Note: the PDK is modified. The flow below ran on IHP SG13G2 with a modified .lib file, in which the cells' delays, pin capacitances and power were randomly rescaled. The results are therefore not those of the original IHP SG13G2. The other PDK files (.lef, .gds, wire RC) are unchanged.

## src/rtl/read_bram_scalar2vector.sv

```systemverilog
// -----------------------------------------------------------------------------
// read_bram_scalar2vector
//
// Purpose:
//   Pulls 32-bit words out of a local BRAM and packs each group of 16
//   consecutive words into one 512-bit line. Every packed line is emitted on
//   the read-side stream as a single-cycle out_valid pulse. This is the mirror
//   of the vector->scalar BRAM writer. Word i of a line sits in
//   bits [i*32+31 -: 32].
//
// Parameters:
//   RD_LATENCY  BRAM read latency in cycles, from re/raddr to valid rdata (1..4)
//   ADDR_W      BRAM word-address width
//
// Ports:
//   clk             clock, all logic on posedge
//   reset_n         synchronous reset, active low
//   op_start        start pulse, sampled only while idle
//   configreg       [15:0] word offset, [31:16] length in 512-bit lines
//   busy            high whenever the engine is not idle
//   bram_re         BRAM read enable
//   bram_raddr      BRAM word read address
//   bram_rdata      BRAM read data, valid RD_LATENCY cycles after bram_re
//   out_valid       one-cycle pulse per packed line
//   out_data        packed line, held stable between pulses
//   out_almostfull  consumer backpressure, no out_valid is issued while high
//   op_done         (only with S2V_DONE_PULSE_EN) one-cycle completion pulse
//
// Optional feature:
//   Define S2V_DONE_PULSE_EN to add the op_done output. Without it, completion
//   can only be seen as busy falling.
// -----------------------------------------------------------------------------
module read_bram_scalar2vector #(
    parameter int RD_LATENCY = 1,
    parameter int ADDR_W     = 16
) (
    input  logic              clk,
    input  logic              reset_n,
    input  logic              op_start,
    input  logic [31:0]       configreg,
    output logic              busy,
    output logic              bram_re,
    output logic [ADDR_W-1:0] bram_raddr,
    input  logic [31:0]       bram_rdata,
    output logic              out_valid,
    output logic [511:0]      out_data,
    input  logic              out_almostfull
`ifdef S2V_DONE_PULSE_EN
    ,
    output logic              op_done
`endif
);

    typedef enum logic [1:0] {
        IDLE  = 2'd0,
        FETCH = 2'd1,
        DRAIN = 2'd2,
        SEND  = 2'd3
    } state_t;

    state_t          state_reg;
    logic [15:0]     offset_reg;
    logic [15:0]     length_reg;
    logic [15:0]     line_cnt_reg;
    logic [3:0]      issue_pos_reg;
    logic [3:0]      recv_pos_reg;
    logic [511:0]    line_buf_reg;

    // Return-path tags: bit/slot i describes the read issued i+1 cycles ago.
    // The oldest stage lines up with the cycle in which bram_rdata is valid.
    logic [RD_LATENCY-1:0] tag_re_reg;
    logic [3:0]            tag_slot_reg [RD_LATENCY];

    logic       ret_valid;
    logic [3:0] ret_slot;

    assign ret_valid = tag_re_reg[RD_LATENCY-1];
    assign ret_slot  = tag_slot_reg[RD_LATENCY-1];
    assign busy      = (state_reg != IDLE);

    // Word address of slot pos in the given line. The sum is formed in 32 bits
    // and then truncated to ADDR_W by the caller, so ranges that run past the
    // top of the BRAM wrap silently to address 0.
    function automatic logic [31:0] word_addr(input logic [15:0] off,
                                              input logic [15:0] line,
                                              input logic [3:0]  pos);
        word_addr = {16'd0, off} + ({16'd0, line} << 4) + {28'd0, pos};
    endfunction

    always_ff @(posedge clk) begin
        if (!reset_n) begin
            state_reg     <= IDLE;
            offset_reg    <= '0;
            length_reg    <= '0;
            line_cnt_reg  <= '0;
            issue_pos_reg <= '0;
            recv_pos_reg  <= '0;
            line_buf_reg  <= '0;
            bram_re       <= 1'b0;
            bram_raddr    <= '0;
            out_valid     <= 1'b0;
            out_data      <= '0;
            tag_re_reg    <= '0;
            for (int i = 0; i < RD_LATENCY; i++) begin
                tag_slot_reg[i] <= '0;
            end
`ifdef S2V_DONE_PULSE_EN
            op_done       <= 1'b0;
`endif
        end else begin
            out_valid <= 1'b0;
`ifdef S2V_DONE_PULSE_EN
            op_done   <= 1'b0;
`endif

            tag_re_reg[0]   <= bram_re;
            tag_slot_reg[0] <= issue_pos_reg;
            for (int i = 1; i < RD_LATENCY; i++) begin
                tag_re_reg[i]   <= tag_re_reg[i-1];
                tag_slot_reg[i] <= tag_slot_reg[i-1];
            end
            if (ret_valid) begin
                line_buf_reg[{ret_slot, 5'd0} +: 32] <= bram_rdata;
                recv_pos_reg <= recv_pos_reg + 4'd1;
            end

            case (state_reg)
                IDLE: begin
                    if (op_start) begin
                        offset_reg    <= configreg[15:0];
                        length_reg    <= configreg[31:16];
                        line_cnt_reg  <= '0;
                        issue_pos_reg <= '0;
                        recv_pos_reg  <= '0;
                        if (configreg[31:16] != 16'd0) begin
                            state_reg  <= FETCH;
                            bram_re    <= 1'b1;
                            bram_raddr <= ADDR_W'(word_addr(configreg[15:0], 16'd0, 4'd0));
                        end else begin
`ifdef S2V_DONE_PULSE_EN
                            op_done <= 1'b1;
`endif
                        end
                    end
                end

                FETCH: begin
                    if (issue_pos_reg == 4'd15) begin
                        bram_re   <= 1'b0;
                        state_reg <= DRAIN;
                    end else begin
                        issue_pos_reg <= issue_pos_reg + 4'd1;
                        bram_raddr    <= ADDR_W'(word_addr(offset_reg, line_cnt_reg,
                                                           issue_pos_reg + 4'd1));
                    end
                end

                DRAIN: begin
                    if (ret_valid && (recv_pos_reg == 4'd15)) begin
                        state_reg <= SEND;
                    end
                end

                SEND: begin
                    if (!out_almostfull) begin
                        out_valid    <= 1'b1;
                        out_data     <= line_buf_reg;
                        line_cnt_reg <= line_cnt_reg + 16'd1;
                        if (line_cnt_reg == (length_reg - 16'd1)) begin
                            state_reg <= IDLE;
`ifdef S2V_DONE_PULSE_EN
                            op_done   <= 1'b1;
`endif
                        end else begin
                            state_reg     <= FETCH;
                            issue_pos_reg <= '0;
                            bram_re       <= 1'b1;
                            bram_raddr    <= ADDR_W'(word_addr(offset_reg,
                                                               line_cnt_reg + 16'd1, 4'd0));
                        end
                    end
                end

                default: state_reg <= IDLE;
            endcase
        end
    end

endmodule

```

## config.mk

```make
export PLATFORM = ihp-sg13g2
export DESIGN_NAME = read_bram_scalar2vector
export DESIGN_NICKNAME = d
export VERILOG_FILES = /design/src/rtl/read_bram_scalar2vector.sv
export SDC_FILE = /design/constraint.sdc
export NUM_CORES = 2
export LEC_CHECK = 0
export ABC_AREA = 1
export BUFFER_PORTS_ARGS = -buffer_cell sg13g2_buf_4
export CAP_MARGIN = 20
export CELL_PAD_IN_SITES_DETAIL_PLACEMENT = 1
export CELL_PAD_IN_SITES_GLOBAL_PLACEMENT = 2
export CORE_MARGIN = 22
export CORE_UTILIZATION = 39
export DETAILED_ROUTE_END_ITERATION = 7
export LIB_FILES = /design/modified/sg13g2_stdcell_typ_1p20V_25C.lib
export PLACE_DENSITY_LB_ADDON = 0.1
export REMOVE_ABC_BUFFERS = 1
export SLEW_MARGIN = 25
export SYNTH_ARGS = -nofsm -noshare
export SYNTH_HDL_FRONTEND = slang
export SYNTH_SLANG_ARGS = --single-unit
export TNS_END_PERCENT = 10
```

## constraint.sdc

```tcl
create_clock -name clk -period 1.9 [get_ports clk]
set_input_delay 0.38 -clock clk [delete_from_list [all_inputs] [get_ports clk]]
set_output_delay 0.38 -clock clk [all_outputs]
set_load 0.02 [all_outputs]
```

## ihp-sg13g2_excerpts/config.mk

```make
# Excerpt of ihp-sg13g2/config.mk
# A value set with ?= is a default, which the design's own settings replace.
export DONT_USE_CELLS += \
sg13g2_lgcp_1 \
sg13g2_sighold \
sg13g2_slgcp_1 \
sg13g2_dfrbp_2
export IO_PLACER_V ?= Metal2
export IO_PLACER_H ?= Metal3
export MIN_ROUTING_LAYER    ?= Metal2
export MAX_ROUTING_LAYER    ?= Metal5
```

## ihp-sg13g2_excerpts/tech.lef

```lef
# Excerpt of ihp-sg13g2/lef/sg13g2_tech.lef
LAYER Metal2
  TYPE ROUTING ;
  DIRECTION VERTICAL ;
  PITCH 0.48 ;
  WIDTH 0.20 ;
END Metal2
LAYER Metal3
  TYPE ROUTING ;
  DIRECTION HORIZONTAL ;
  PITCH 0.42 ;
  WIDTH 0.20 ;
END Metal3
LAYER Metal4
  TYPE ROUTING ;
  DIRECTION VERTICAL ;
  PITCH 0.48 ;
  WIDTH 0.20 ;
END Metal4
LAYER Metal5
  TYPE ROUTING ;
  DIRECTION HORIZONTAL ;
  PITCH 0.42 ;
  WIDTH 0.20 ;
END Metal5
# Excerpt of ihp-sg13g2/lef/sg13g2_stdcell.lef
SITE CoreSite
  CLASS CORE ;
  SIZE 0.48 BY 3.78 ;
END CoreSite
```

## ihp-sg13g2_excerpts/setRC.tcl

```tcl
# Excerpt of ihp-sg13g2/setRC.tcl
# kohm/um and pF/um, for estimates until the routed wires are extracted.
set_layer_rc -layer Metal2 -resistance 2.53519E-03 -capacitance 1.69121E-04
set_layer_rc -layer Metal3 -resistance 1.54329E-03 -capacitance 1.82832E-04
set_layer_rc -layer Metal4 -resistance 6.31424E-04 -capacitance 1.66454E-04
set_layer_rc -layer Metal5 -resistance 6.84051E-04 -capacitance 8.57431E-05
set_wire_rc -signal -resistance 2.07259E-03 -capacitance 1.73072E-04
set_wire_rc -clock -resistance 2.48603E-03 -capacitance 1.44812E-04
```

## ihp-sg13g2_excerpts/modified/cells.lib

```liberty
/* modified .lib: these are not the original PDK's values */
/* An excerpt, not the whole library; the values are the modified ones that the flow read. It holds,
   for a selection of cell families, the type with the most instances after synthesis. It also
   covers part of the worst setup path after layout. Some of that path's arcs have their delay
   table, with only the index points near the path's slews and loads. Of an arc's conditions, only
   those that set its delay on the path are kept. Further tables are examples, with their first few
   index points only. Other cells, attributes and tables are omitted. */
/* /design/modified/sg13g2_stdcell_typ_1p20V_25C.lib (modified) */
library (sg13g2_stdcell_typ_1p20V_25C) {
  delay_model : table_lookup;
  capacitive_load_unit (1,pf);
  leakage_power_unit : "1pW";
  time_unit : "1ns";
  voltage_unit : "1V";
  input_threshold_pct_fall : 50;
  input_threshold_pct_rise : 50;
  nom_voltage : 1.2;
  output_threshold_pct_fall : 50;
  output_threshold_pct_rise : 50;
  slew_lower_threshold_pct_fall : 20;
  slew_lower_threshold_pct_rise : 20;
  slew_upper_threshold_pct_fall : 80;
  slew_upper_threshold_pct_rise : 80;
  power_lut_template (POWER_7x7ds1) {
    variable_1 : input_transition_time;
    variable_2 : total_output_net_capacitance;
  }
  lu_table_template (TIMING_DELAY_7x7ds1) {
    variable_1 : input_net_transition;
    variable_2 : total_output_net_capacitance;
  }
  power_lut_template (passive_POWER_7x1ds1) {
    variable_1 : input_transition_time;
  }
  cell (sg13g2_a21oi_1) {
    area : 9.072;
    cell_leakage_power : 209.493;
    pin (Y) {
      direction : "output";
      function : "!((A1*A2)+B1)";
      timing () {
        related_pin : "B1";
        timing_sense : negative_unate;
        timing_type : combinational;
        when : "(A1 * !A2)";
        cell_fall (TIMING_DELAY_7x7ds1) {
          index_1 ("0.0186, 0.0966");
          index_2 ("0.001, 0.0234, 0.039");
          values ( \
            "0.0155828, 0.0520472, 0.076356", \
            "0.0308339, 0.0843661, 0.110797" \
          );
        }
      }
      internal_power () {
        related_pin : "B1";
        rise_power (POWER_7x7ds1) {
          index_1 ("0.0186, 0.0966, 0.174");
          index_2 ("0.001, 0.0234");
          values ( \
            "0.00121263, 0.00145457", \
            "0.00118049, 0.00132001", \
            "0.00126376, 0.00127861" \
          );
        }
      }
    }
    pin (A1) {
      direction : "input";
      capacitance : 0.0039181;
    }
    pin (A2) {
      direction : "input";
      capacitance : 0.00396434;
    }
    pin (B1) {
      direction : "input";
      capacitance : 0.00374178;
    }
  }
  cell (sg13g2_and2_1) {
    area : 9.072;
    cell_leakage_power : 141.738;
    pin (X) {
      direction : "output";
      function : "(A*B)";
      timing () {
        related_pin : "A";
        timing_sense : positive_unate;
        timing_type : combinational;
        cell_rise (TIMING_DELAY_7x7ds1) {
          index_1 ("0.0186, 0.0966, 0.174");
          index_2 ("0.001, 0.0234, 0.039");
          values ( \
            "0.0497231, 0.101311, 0.134089", \
            "0.0738654, 0.126184, 0.158904", \
            "0.0897082, 0.142646, 0.175536" \
          );
        }
      }
    }
    pin (A) {
      direction : "input";
      capacitance : 0.00277139;
    }
    pin (B) {
      direction : "input";
      capacitance : 0.00276437;
    }
  }
  cell (sg13g2_buf_1) {
    area : 7.2576;
    cell_leakage_power : 145.618;
    pin (X) {
      direction : "output";
      function : "A";
    }
    pin (A) {
      direction : "input";
      capacitance : 0.00244446;
    }
  }
  cell (sg13g2_buf_2) {
    area : 9.072;
    pin (X) {
      direction : "output";
      function : "A";
      timing () {
        related_pin : "A";
        timing_sense : positive_unate;
        timing_type : combinational;
        cell_fall (TIMING_DELAY_7x7ds1) {
          index_1 ("0.0186, 0.0966");
          index_2 ("0.001, 0.0468");
          values ( \
            "0.0494486, 0.0992801", \
            "0.0788362, 0.129721" \
          );
        }
      }
    }
    pin (A) {
      direction : "input";
      capacitance : 0.0028288;
    }
  }
  cell (sg13g2_dfrbpq_1) {
    area : 48.9888;
    cell_leakage_power : 939.349;
    pin (Q) {
      direction : "output";
      function : "IQ";
    }
    pin (CLK) {
      direction : "input";
      capacitance : 0.00324053;
      internal_power () {
        rise_power (passive_POWER_7x1ds1) {
          index_1 ("0.0186, 0.0966");
          values ( \
            "0.0107154, 0.0103407" \
          );
        }
      }
    }
    pin (D) {
      direction : "input";
      capacitance : 0.00166096;
    }
    pin (RESET_B) {
      direction : "input";
      capacitance : 0.00595139;
    }
    ff (IQ,IQN) {
      clear : "RESET_B'";
      clocked_on : "CLK";
      next_state : "D";
    }
  }
  cell (sg13g2_dfrbpq_2) {
    area : 50.8032;
    pin (Q) {
      direction : "output";
      function : "IQ";
      timing () {
        related_pin : "CLK";
        timing_sense : non_unate;
        timing_type : rising_edge;
        cell_fall (TIMING_DELAY_7x7ds1) {
          index_1 ("0.0186, 0.0966");
          index_2 ("0.001, 0.0468");
          values ( \
            "0.151784, 0.208544", \
            "0.185979, 0.242673" \
          );
        }
      }
    }
    pin (CLK) {
      direction : "input";
      capacitance : 0.0032515;
    }
    pin (D) {
      direction : "input";
      capacitance : 0.00166524;
    }
    pin (RESET_B) {
      direction : "input";
      capacitance : 0.00600294;
    }
    ff (IQ,IQN) {
      clear : "RESET_B'";
      clocked_on : "CLK";
      next_state : "D";
    }
  }
  cell (sg13g2_inv_1) {
    area : 5.4432;
    cell_leakage_power : 107.105;
    pin (Y) {
      direction : "output";
      function : "!(A)";
    }
    pin (A) {
      direction : "input";
      capacitance : 0.00346961;
    }
  }
  cell (sg13g2_inv_8) {
    area : 18.144;
    pin (Y) {
      direction : "output";
      function : "!(A)";
      timing () {
        related_pin : "A";
        timing_sense : negative_unate;
        timing_type : combinational;
        cell_fall (TIMING_DELAY_7x7ds1) {
          index_1 ("0.0186, 0.0966, 0.174");
          index_2 ("0.001, 0.1872, 0.312");
          values ( \
            "0.00924352, 0.0419424, 0.0621447", \
            "0.0180292, 0.0683739, 0.090433", \
            "0.0224574, 0.0880626, 0.114001" \
          );
        }
      }
    }
    pin (A) {
      direction : "input";
      capacitance : 0.0271653;
    }
  }
  cell (sg13g2_nand2_1) {
    area : 7.2576;
    cell_leakage_power : 101.557;
    pin (Y) {
      direction : "output";
      function : "!(A*B)";
    }
    pin (A) {
      direction : "input";
      capacitance : 0.00291479;
    }
    pin (B) {
      direction : "input";
      capacitance : 0.0030079;
    }
  }
  cell (sg13g2_nand3_1) {
    area : 9.072;
    pin (Y) {
      direction : "output";
      function : "!(A*B*C)";
      timing () {
        related_pin : "A";
        timing_sense : negative_unate;
        timing_type : combinational;
        cell_fall (TIMING_DELAY_7x7ds1) {
          index_1 ("0.0186, 0.0966");
          index_2 ("0.001, 0.0234, 0.039");
          values ( \
            "0.035583, 0.145997, 0.221378", \
            "0.0562307, 0.175836, 0.251646" \
          );
        }
      }
    }
    pin (A) {
      direction : "input";
      capacitance : 0.00290857;
    }
    pin (B) {
      direction : "input";
      capacitance : 0.00303958;
    }
    pin (C) {
      direction : "input";
      capacitance : 0.00300896;
    }
  }
  cell (sg13g2_nor2_1) {
    area : 7.2576;
    cell_leakage_power : 136.824;
    pin (Y) {
      direction : "output";
      function : "!(A+B)";
    }
    pin (A) {
      direction : "input";
      capacitance : 0.00352719;
    }
    pin (B) {
      direction : "input";
      capacitance : 0.00338611;
    }
  }
  cell (sg13g2_nor2_2) {
    area : 10.8864;
    pin (Y) {
      direction : "output";
      function : "!(A+B)";
      timing () {
        related_pin : "A";
        timing_sense : negative_unate;
        timing_type : combinational;
        cell_rise (TIMING_DELAY_7x7ds1) {
          index_1 ("0.0186, 0.0966, 0.174, 0.3294");
          index_2 ("0.001, 0.0234");
          values ( \
            "0.0374249, 0.100893", \
            "0.0595917, 0.130053", \
            "0.0708609, 0.152694", \
            "0.0842092, 0.188559" \
          );
        }
      }
    }
    pin (A) {
      direction : "input";
      capacitance : 0.00673185;
    }
    pin (B) {
      direction : "input";
      capacitance : 0.00650101;
    }
  }
  cell (sg13g2_o21ai_1) {
    area : 9.072;
    cell_leakage_power : 252.014;
    pin (Y) {
      direction : "output";
      function : "!((A1+A2)*B1)";
      timing () {
        related_pin : "A1";
        timing_sense : negative_unate;
        timing_type : combinational;
        cell_rise (TIMING_DELAY_7x7ds1) {
          index_1 ("0.0186, 0.0966");
          index_2 ("0.001, 0.0234");
          values ( \
            "0.043447, 0.145358", \
            "0.0619764, 0.166421" \
          );
        }
      }
      internal_power () {
        related_pin : "B1";
        rise_power (POWER_7x7ds1) {
          index_1 ("0.0186, 0.0966, 0.174");
          index_2 ("0.001, 0.0234");
          values ( \
            "0.00115651, 0.00150723", \
            "0.00105178, 0.00134604", \
            "0.00115304, 0.00124726" \
          );
        }
      }
    }
    pin (A1) {
      direction : "input";
      capacitance : 0.00340527;
    }
    pin (A2) {
      direction : "input";
      capacitance : 0.00337401;
    }
    pin (B1) {
      direction : "input";
      capacitance : 0.00324173;
    }
  }
  cell (sg13g2_or2_1) {
    area : 9.072;
    cell_leakage_power : 155.108;
    pin (X) {
      direction : "output";
      function : "(A+B)";
      timing () {
        related_pin : "A";
        timing_sense : positive_unate;
        timing_type : combinational;
        cell_rise (TIMING_DELAY_7x7ds1) {
          index_1 ("0.0186, 0.0966");
          index_2 ("0.001, 0.0234");
          values ( \
            "0.0434024, 0.0942026", \
            "0.0720184, 0.123222" \
          );
        }
      }
    }
    pin (A) {
      direction : "input";
      capacitance : 0.00306125;
    }
    pin (B) {
      direction : "input";
      capacitance : 0.00284843;
    }
  }
  cell (sg13g2_tiehi) {
    area : 7.2576;
    cell_leakage_power : 112.068;
    pin (L_HI) {
      direction : "output";
      function : "1";
    }
  }
  cell (sg13g2_xnor2_1) {
    area : 14.5152;
    cell_leakage_power : 375.9;
    pin (Y) {
      direction : "output";
      function : "!(A^B)";
      timing () {
        related_pin : "B";
        timing_sense : positive_unate;
        timing_type : combinational;
        when : "A";
        cell_rise (TIMING_DELAY_7x7ds1) {
          index_1 ("0.0186, 0.0966");
          index_2 ("0.001, 0.0234");
          values ( \
            "0.0394817, 0.0782397", \
            "0.058192, 0.097824" \
          );
        }
      }
    }
    pin (A) {
      direction : "input";
      capacitance : 0.00640884;
    }
    pin (B) {
      direction : "input";
      capacitance : 0.00580067;
    }
  }
}
```

(results with the modified .lib)
# == Cells and area after synthesis, for the excerpt's cell types ==
# synth_cells_by_type
lib_cell,count,total_area_um2
dfrbpq_1,1105,54132.6
a21oi_1,1094,9924.8
o21ai_1,1066,9670.8
inv_1,736,4006.2
buf_1,436,3164.3
nand2_1,162,1175.7
nor2_1,70,508.0
xnor2_1,51,740.3
nand3_1,45,408.2
and2_1,8,72.6
or2_1,8,72.6
nor2_2,6,65.3
buf_2,4,36.3
inv_8,1,18.1
tiehi,1,7.3
types not in the excerpt (18),132,1503.5
total,4925,85506.5

# == Worst setup path after layout, arc by arc ==
# With extracted wires. A load is pins plus wire; the timer also models wire resistance, so a delay can differ from the table's value at that load.
# layout_launch
path_kind,flip-flop to flip-flop
launch_clock_arrival_ns,0.3424
# layout_arcs
lib_cell,pins,edge_in_out,input_wire_delay_ns,input_transition_ns,fanout,load_pF,cell_delay_ns,out_arrival_ns
dfrbpq_2,CLK to Q,rise to fall,0.0000,0.0221,2,0.0179,0.1741,0.5165
inv_4,A to Y,fall to rise,0.0002,0.0365,3,0.0127,0.0170,0.5337
nand3_1,C to Y,rise to fall,0.0000,0.0134,2,0.0122,0.0992,0.6330
inv_2,A to Y,fall to rise,0.0002,0.0962,2,0.0095,0.0294,0.6626
nand3_1,A to Y,rise to fall,0.0001,0.0228,2,0.0156,0.1088,0.7715
nor2_2,B to Y,fall to rise,0.0003,0.1203,2,0.0102,0.0862,0.8580
nand2_2,B to Y,rise to fall,0.0001,0.0699,2,0.0116,0.0602,0.9182
inv_2,A to Y,fall to rise,0.0001,0.0399,2,0.0091,0.0204,0.9388
nand3_1,A to Y,rise to fall,0.0000,0.0167,2,0.0141,0.0992,1.0380
nor2_2,A to Y,fall to rise,0.0002,0.1107,2,0.0127,0.0996,1.1378
nand2_2,B to Y,rise to fall,0.0001,0.0749,2,0.0110,0.0604,1.1984
nor2_2,A to Y,fall to rise,0.0001,0.0390,3,0.0116,0.0741,1.2726
nand3_1,A to Y,rise to fall,0.0001,0.0628,1,0.0049,0.0675,1.3402
buf_4,A to X,fall to fall,0.0000,0.0564,2,0.0159,0.0736,1.4139
nor2_2,B to Y,fall to rise,0.0002,0.0225,1,0.0075,0.0495,1.4636
xnor2_1,B to Y,rise to rise,0.0001,0.0465,1,0.0047,0.0526,1.5163
nand3_1,B to Y,rise to fall,0.0000,0.0414,1,0.0046,0.0673,1.5837
inv_1,A to Y,fall to rise,0.0000,0.0508,2,0.0074,0.0288,1.6126
nand3_1,A to Y,rise to fall,0.0001,0.0247,3,0.0105,0.0844,1.6970
nand4_1,A to Y,fall to rise,0.0001,0.0909,2,0.0138,0.0782,1.7753
buf_4,A to X,rise to rise,0.0001,0.0829,3,0.0432,0.1129,1.8883
inv_8,A to Y,rise to fall,0.0013,0.0481,8,0.0520,0.0228,1.9124
buf_2,A to X,fall to fall,0.0012,0.0178,3,0.0121,0.0612,1.9747
o21ai_1,A1 to Y,fall to rise,0.0000,0.0248,1,0.0058,0.0666,2.0412
a21oi_1,B1 to Y,rise to fall,0.0001,0.0596,1,0.0030,0.0276,2.0689
# layout_path_end
arrival_time_ns,2.0689
required_ns,2.1314
setup_slack_ns,0.0624

(results with the modified .lib)
==> summary by stage <==
Outcome
The run finished, with violations left. The final reports fail on fanout limit.

Clock network
The clock-pin slew of the registers on the worst-case setup and hold paths is 0.02 ns. The clock tree synthesis step divided the H-tree into 5 levels. At the later pin of the worst-skew pair, clock insertion delay measures 0.34 ns. The cts-stage hold buffer count is 0. Counting every sink on the clock net gives 1105. CTS placed an instance of sg13g2_buf_16 at the clock tree root. The TritonCTS clock tree is done. The CTS buffer count is 188. The deepest clock path buffer count is 4.

Detailed routing
Dividing the detail-routed wire length by the instance count gives 31.7 µm. The via density per instance is 5.45. Across all layers, the routed design uses 38359 vias. In the detailed route, the total length drawn on Metal3 is 105 mm.

The first detailed-routing pass ran for 5 iterations. In this run, the number of DRC markers left after iteration 0 of detailed routing was 1593. Once detail routing completed, the nets flagged for antenna violations numbered 0.

The detailed router put a total of 116 mm of wire on Metal2. The total length of routed wires is 223 mm. After detailed routing, the number of remaining DRC violations is 0. In the detailed route, the total length drawn on Metal4 is 1.60 mm.

STA
The tightest hold path in the finished design has a slack of 0.183 ns. The top achievable clock speed is 544 MHz. The final worst clock skew is 0.0164 ns. The final hold violation count came to 0. The final setup violation count is 0. Setup repair after global routing could not meet its margin everywhere.

Dividing the final minimum period by the clock period gives 96.7%. The number of max-slew violations in the final report is 0. The shortest clock period the worst path allows after layout is 1.84 ns. In the final timing run, aggregate negative setup slack is 0 ns. For the pin with the worst max-slew slack, the measured transition is 0.332 ns. The number of max-fanout violations in the final report is 1.

The worst pin sits at a relative slew slack of 86.8%.

Global routing
The initial antenna violation count was 1. The first global-routing pass estimated 327 mm of wire. Entering global routing, the biggest net connects 17 pins. The number of global-route vias before repair is 41781. Summed over all layers, the global routing overflow is 0. Global routing used 10.8% of the available tracks across all layers.

Min path
Counting instances, the worst hold path has a depth of 3. The min-delay analysis places its worst path in the category in -> reg.

Synth
In this run, distinct cell masters in the synthesized netlist total 33. The post-synth design cell area is 0.0855 mm². The cell count after synthesis came out at 4925. The per-instance average area after synthesis is 17.4 µm². For this run, the number of Yosys warnings is 1.

Counting flops and latches in the post-synthesis netlist gives 1105. The fraction of the yosys area taken by sequential cells is 63.3%.

Setup path
In this run the number of cells on the critical path is 24. The signal on the critical path passes through inv_4 -> nand3_1 -> inv_2 -> nand3_1 -> nor2_2 -> nand2_2 -> inv_2 -> nand3_1 -> nor2_2 -> nand2_2 -> nor2_2 -> nand3_1 -> buf_4 -> nor2_2 -> xnor2_1 -> nand3_1 -> inv_1 -> nand3_1 -> nand4_1 -> buf_4 -> inv_8 -> buf_2 -> o21ai_1 -> a21oi_1. At the worst endpoint, the required time is 2.13 ns. The type of element launching the critical path is a flip-flop. The sum of buffers and inverters on the critical path is 8. In this design, the critical path's most frequently occurring cell is sg13g2_nand3_1.

The peak per-stage delay on the critical path is 0.17 ns. Broken down by cell family, the worst path's largest delay share belongs to simple AND/OR/NAND/NOR gates. The kind of critical path is reg -> reg. Of all nets on the critical path, the largest fanout is 8. The worst endpoint data arrival time is 2.07 ns.

The endpoint class of the critical path is a flip-flop. The slowest stage of the critical path is the sg13g2_dfrbpq_2 cell. Counting cells, the worst reg-to-reg path comes to 24.

Floorplan
After floorplanning, the core was sized to cover 0.218 mm². The standard-cell row count is 123. For this floorplan the total number of well-tap instances is 0. The initial cell density of the core is 39.3%.

The die covers 0.262 mm². The die boundary width is 512 µm. The die boundary height is 512 µm. The I/O pin total is 599.

Layout
The number of diodes is 0. The area growth from synthesis to layout is 32.5%. Once layout is complete, the cells apart from fillers number 7040. The ratio of cells with drive above 1 in the final layout is 13.3%. The number of nets in the finished design is 7097.

Place
The post-detailed-placement half-perimeter wirelength is 178 mm. Including well taps, the total number of placed cells is 6823. The final weighted congestion in routability-driven placement is 0.549. The number of I/O port buffers is 598.

Power and ir drop
In this run the power density over the cells is 511 mW/mm². The cell leakage power is 12300 nW. In this run, the combinational gates consume 9.7% of the power. The power after layout is 0.0579 W. Net switching is 22.2% of the power. The sequential fraction of design power is 57.4%. The analysis attributes to net switching a power of 0.0128 W.

The cell-internal power is 0.0450 W. The proportion of power drawn by the clock network is 32.9%. The worst ir drop on vdd is 9.81 mV.

Flow run
The count of maximum capacitance violations is 0.
[tightest hold or removal path: cells and delay by family]
family          cells  cell delay, ns
buf+inv             2            0.08
compound gates      1            0.04
[per-layer routing]
metal   share of wire, %  global-route usage (%)  vias up
Metal1                 -                       -    20365
Metal5             0.014                       0        -
Metal4              0.72                       0        2
Metal2                52                    25.3    17712
Metal3                47                    18.4      280
[Yosys cell counts (all sizes together)]
cell type,number,area [µm²]
tiehi,1,7.26
nand4,3,32.7
a221oi,1,14.5
a22oi,18,195
xnor2,51,740
and2,8,72.6
nand2b,13,118
nor4,20,218
o21ai,1066,9670
nor2b,8,72.6
dfrbpq,1105,54100
buf,445,3320
a21oi,1094,9920
inv,742,4070
or2,8,72.6
nand3b,2,25.4
a21o,23,292
xor2,7,102
and3,2,25.4
nor2,76,573
nand3,45,408
nand2,165,1210
nor3,22,207
[final timing paths]
| kind | startpoint | endpoint | slack [ns] |
|---|---|---|---|
| worst max register to register | length_reg[1] | bram_raddr[14] | 0.06 |
| worst max-delay path | length_reg[1] | bram_raddr[14] | 0.06 |
| worst min-delay path | configreg[0] | offset_reg[0] | 0.18 |
| worst min register to register | line_buf_reg[12] | out_data[12] | 0.23 |
[repair_timing]
action,4_1_cts,5_1_grt
hold endpoints to repair,0,0
setup buffers,5,11
resized for setup,0,7
pin swaps,3,12
cloned,0,0
endpoints found under the setup margin,9,21
[area by class of cell]
cell class,count,area [µm²]
fill,14205,104000
sequential,1105,54100
multi-input combinational,2632,24000
timing repair buffer,1255,14000
clock buffer,200,9070
tie,1105,8020
inverter,742,4070
clock inverter,1,5.44
[cell families (layout without fill, tap and decap cells)]
group | Yosys count | count (layout) | synth area share [%]
other | 1 | 1105 | 0.00849
AOI/OAI and AO/OA | 2202 | 2202 | 23.5
xor gates and xnor gates | 58 | 58 | 0.985
DFF | 1105 | 1105 | 63.3
and+or+nand+nor | 372 | 372 | 3.55
buffers and inverters | 1187 | 2198 | 8.65
[power by group through the flow]
stage	sequential (W)	combinational (W)	clock [W]
CTS	0.0332	0.00561	0.0192
finish	0.0332	0.00560	0.0191
floorplan	0.0336	0.00280	0
global route	0.0333	0.00625	0.0201
global placement	0.0334	0.00547	0
detailed placement	0.0334	0.00555	0
[metrics by stage]
stage | cell area (µm²) | utilization (%) | setup slack [ns]
global placement | 104000 | 47.8 | 0.0480
detailed placement | 104000 | 47.8 | -0.0570
global route | 113000 | 52.1 | -0.0844
floorplan | 90200 | - | -16.17
CTS | 113000 | 52.0 | 0.0153
finish | 113000 | 52.1 | 0.0624
[cells in the final DEF (no fill, tap or decap)]
cell type,synthesis,layout
sg13g2_nand4_1,3,3
sg13g2_inv_1,736,737
sg13g2_inv_8,1,1
sg13g2_nand2_2,3,4
sg13g2_dfrbpq_2,0,2
sg13g2_nor4_1,20,20
sg13g2_inv_4,3,3
sg13g2_xnor2_1,51,51
sg13g2_dfrbpq_1,1105,1103
sg13g2_xor2_1,7,7
sg13g2_nand2_1,162,161
sg13g2_buf_4,2,616
sg13g2_a21o_1,23,23
sg13g2_nand3b_1,2,2
sg13g2_and3_1,2,2
sg13g2_nor2_1,70,69
sg13g2_buf_2,4,82
sg13g2_a21oi_1,1094,1093
sg13g2_nor3_1,21,21
sg13g2_buf_16,1,201
sg13g2_a221oi_1,1,1
sg13g2_a22oi_1,18,18
sg13g2_or2_1,8,8
sg13g2_o21ai_1,1066,1066
sg13g2_nand3_1,45,45
sg13g2_inv_2,2,2
sg13g2_buf_1,436,543
sg13g2_a21oi_2,0,1
sg13g2_nor3_2,1,1
sg13g2_nor2_2,6,7
sg13g2_and2_1,8,8
sg13g2_tiehi,1,1105
sg13g2_buf_8,2,13
sg13g2_nand2b_1,13,13
sg13g2_nor2b_1,8,8
Power figures use the tool's default switching activity.
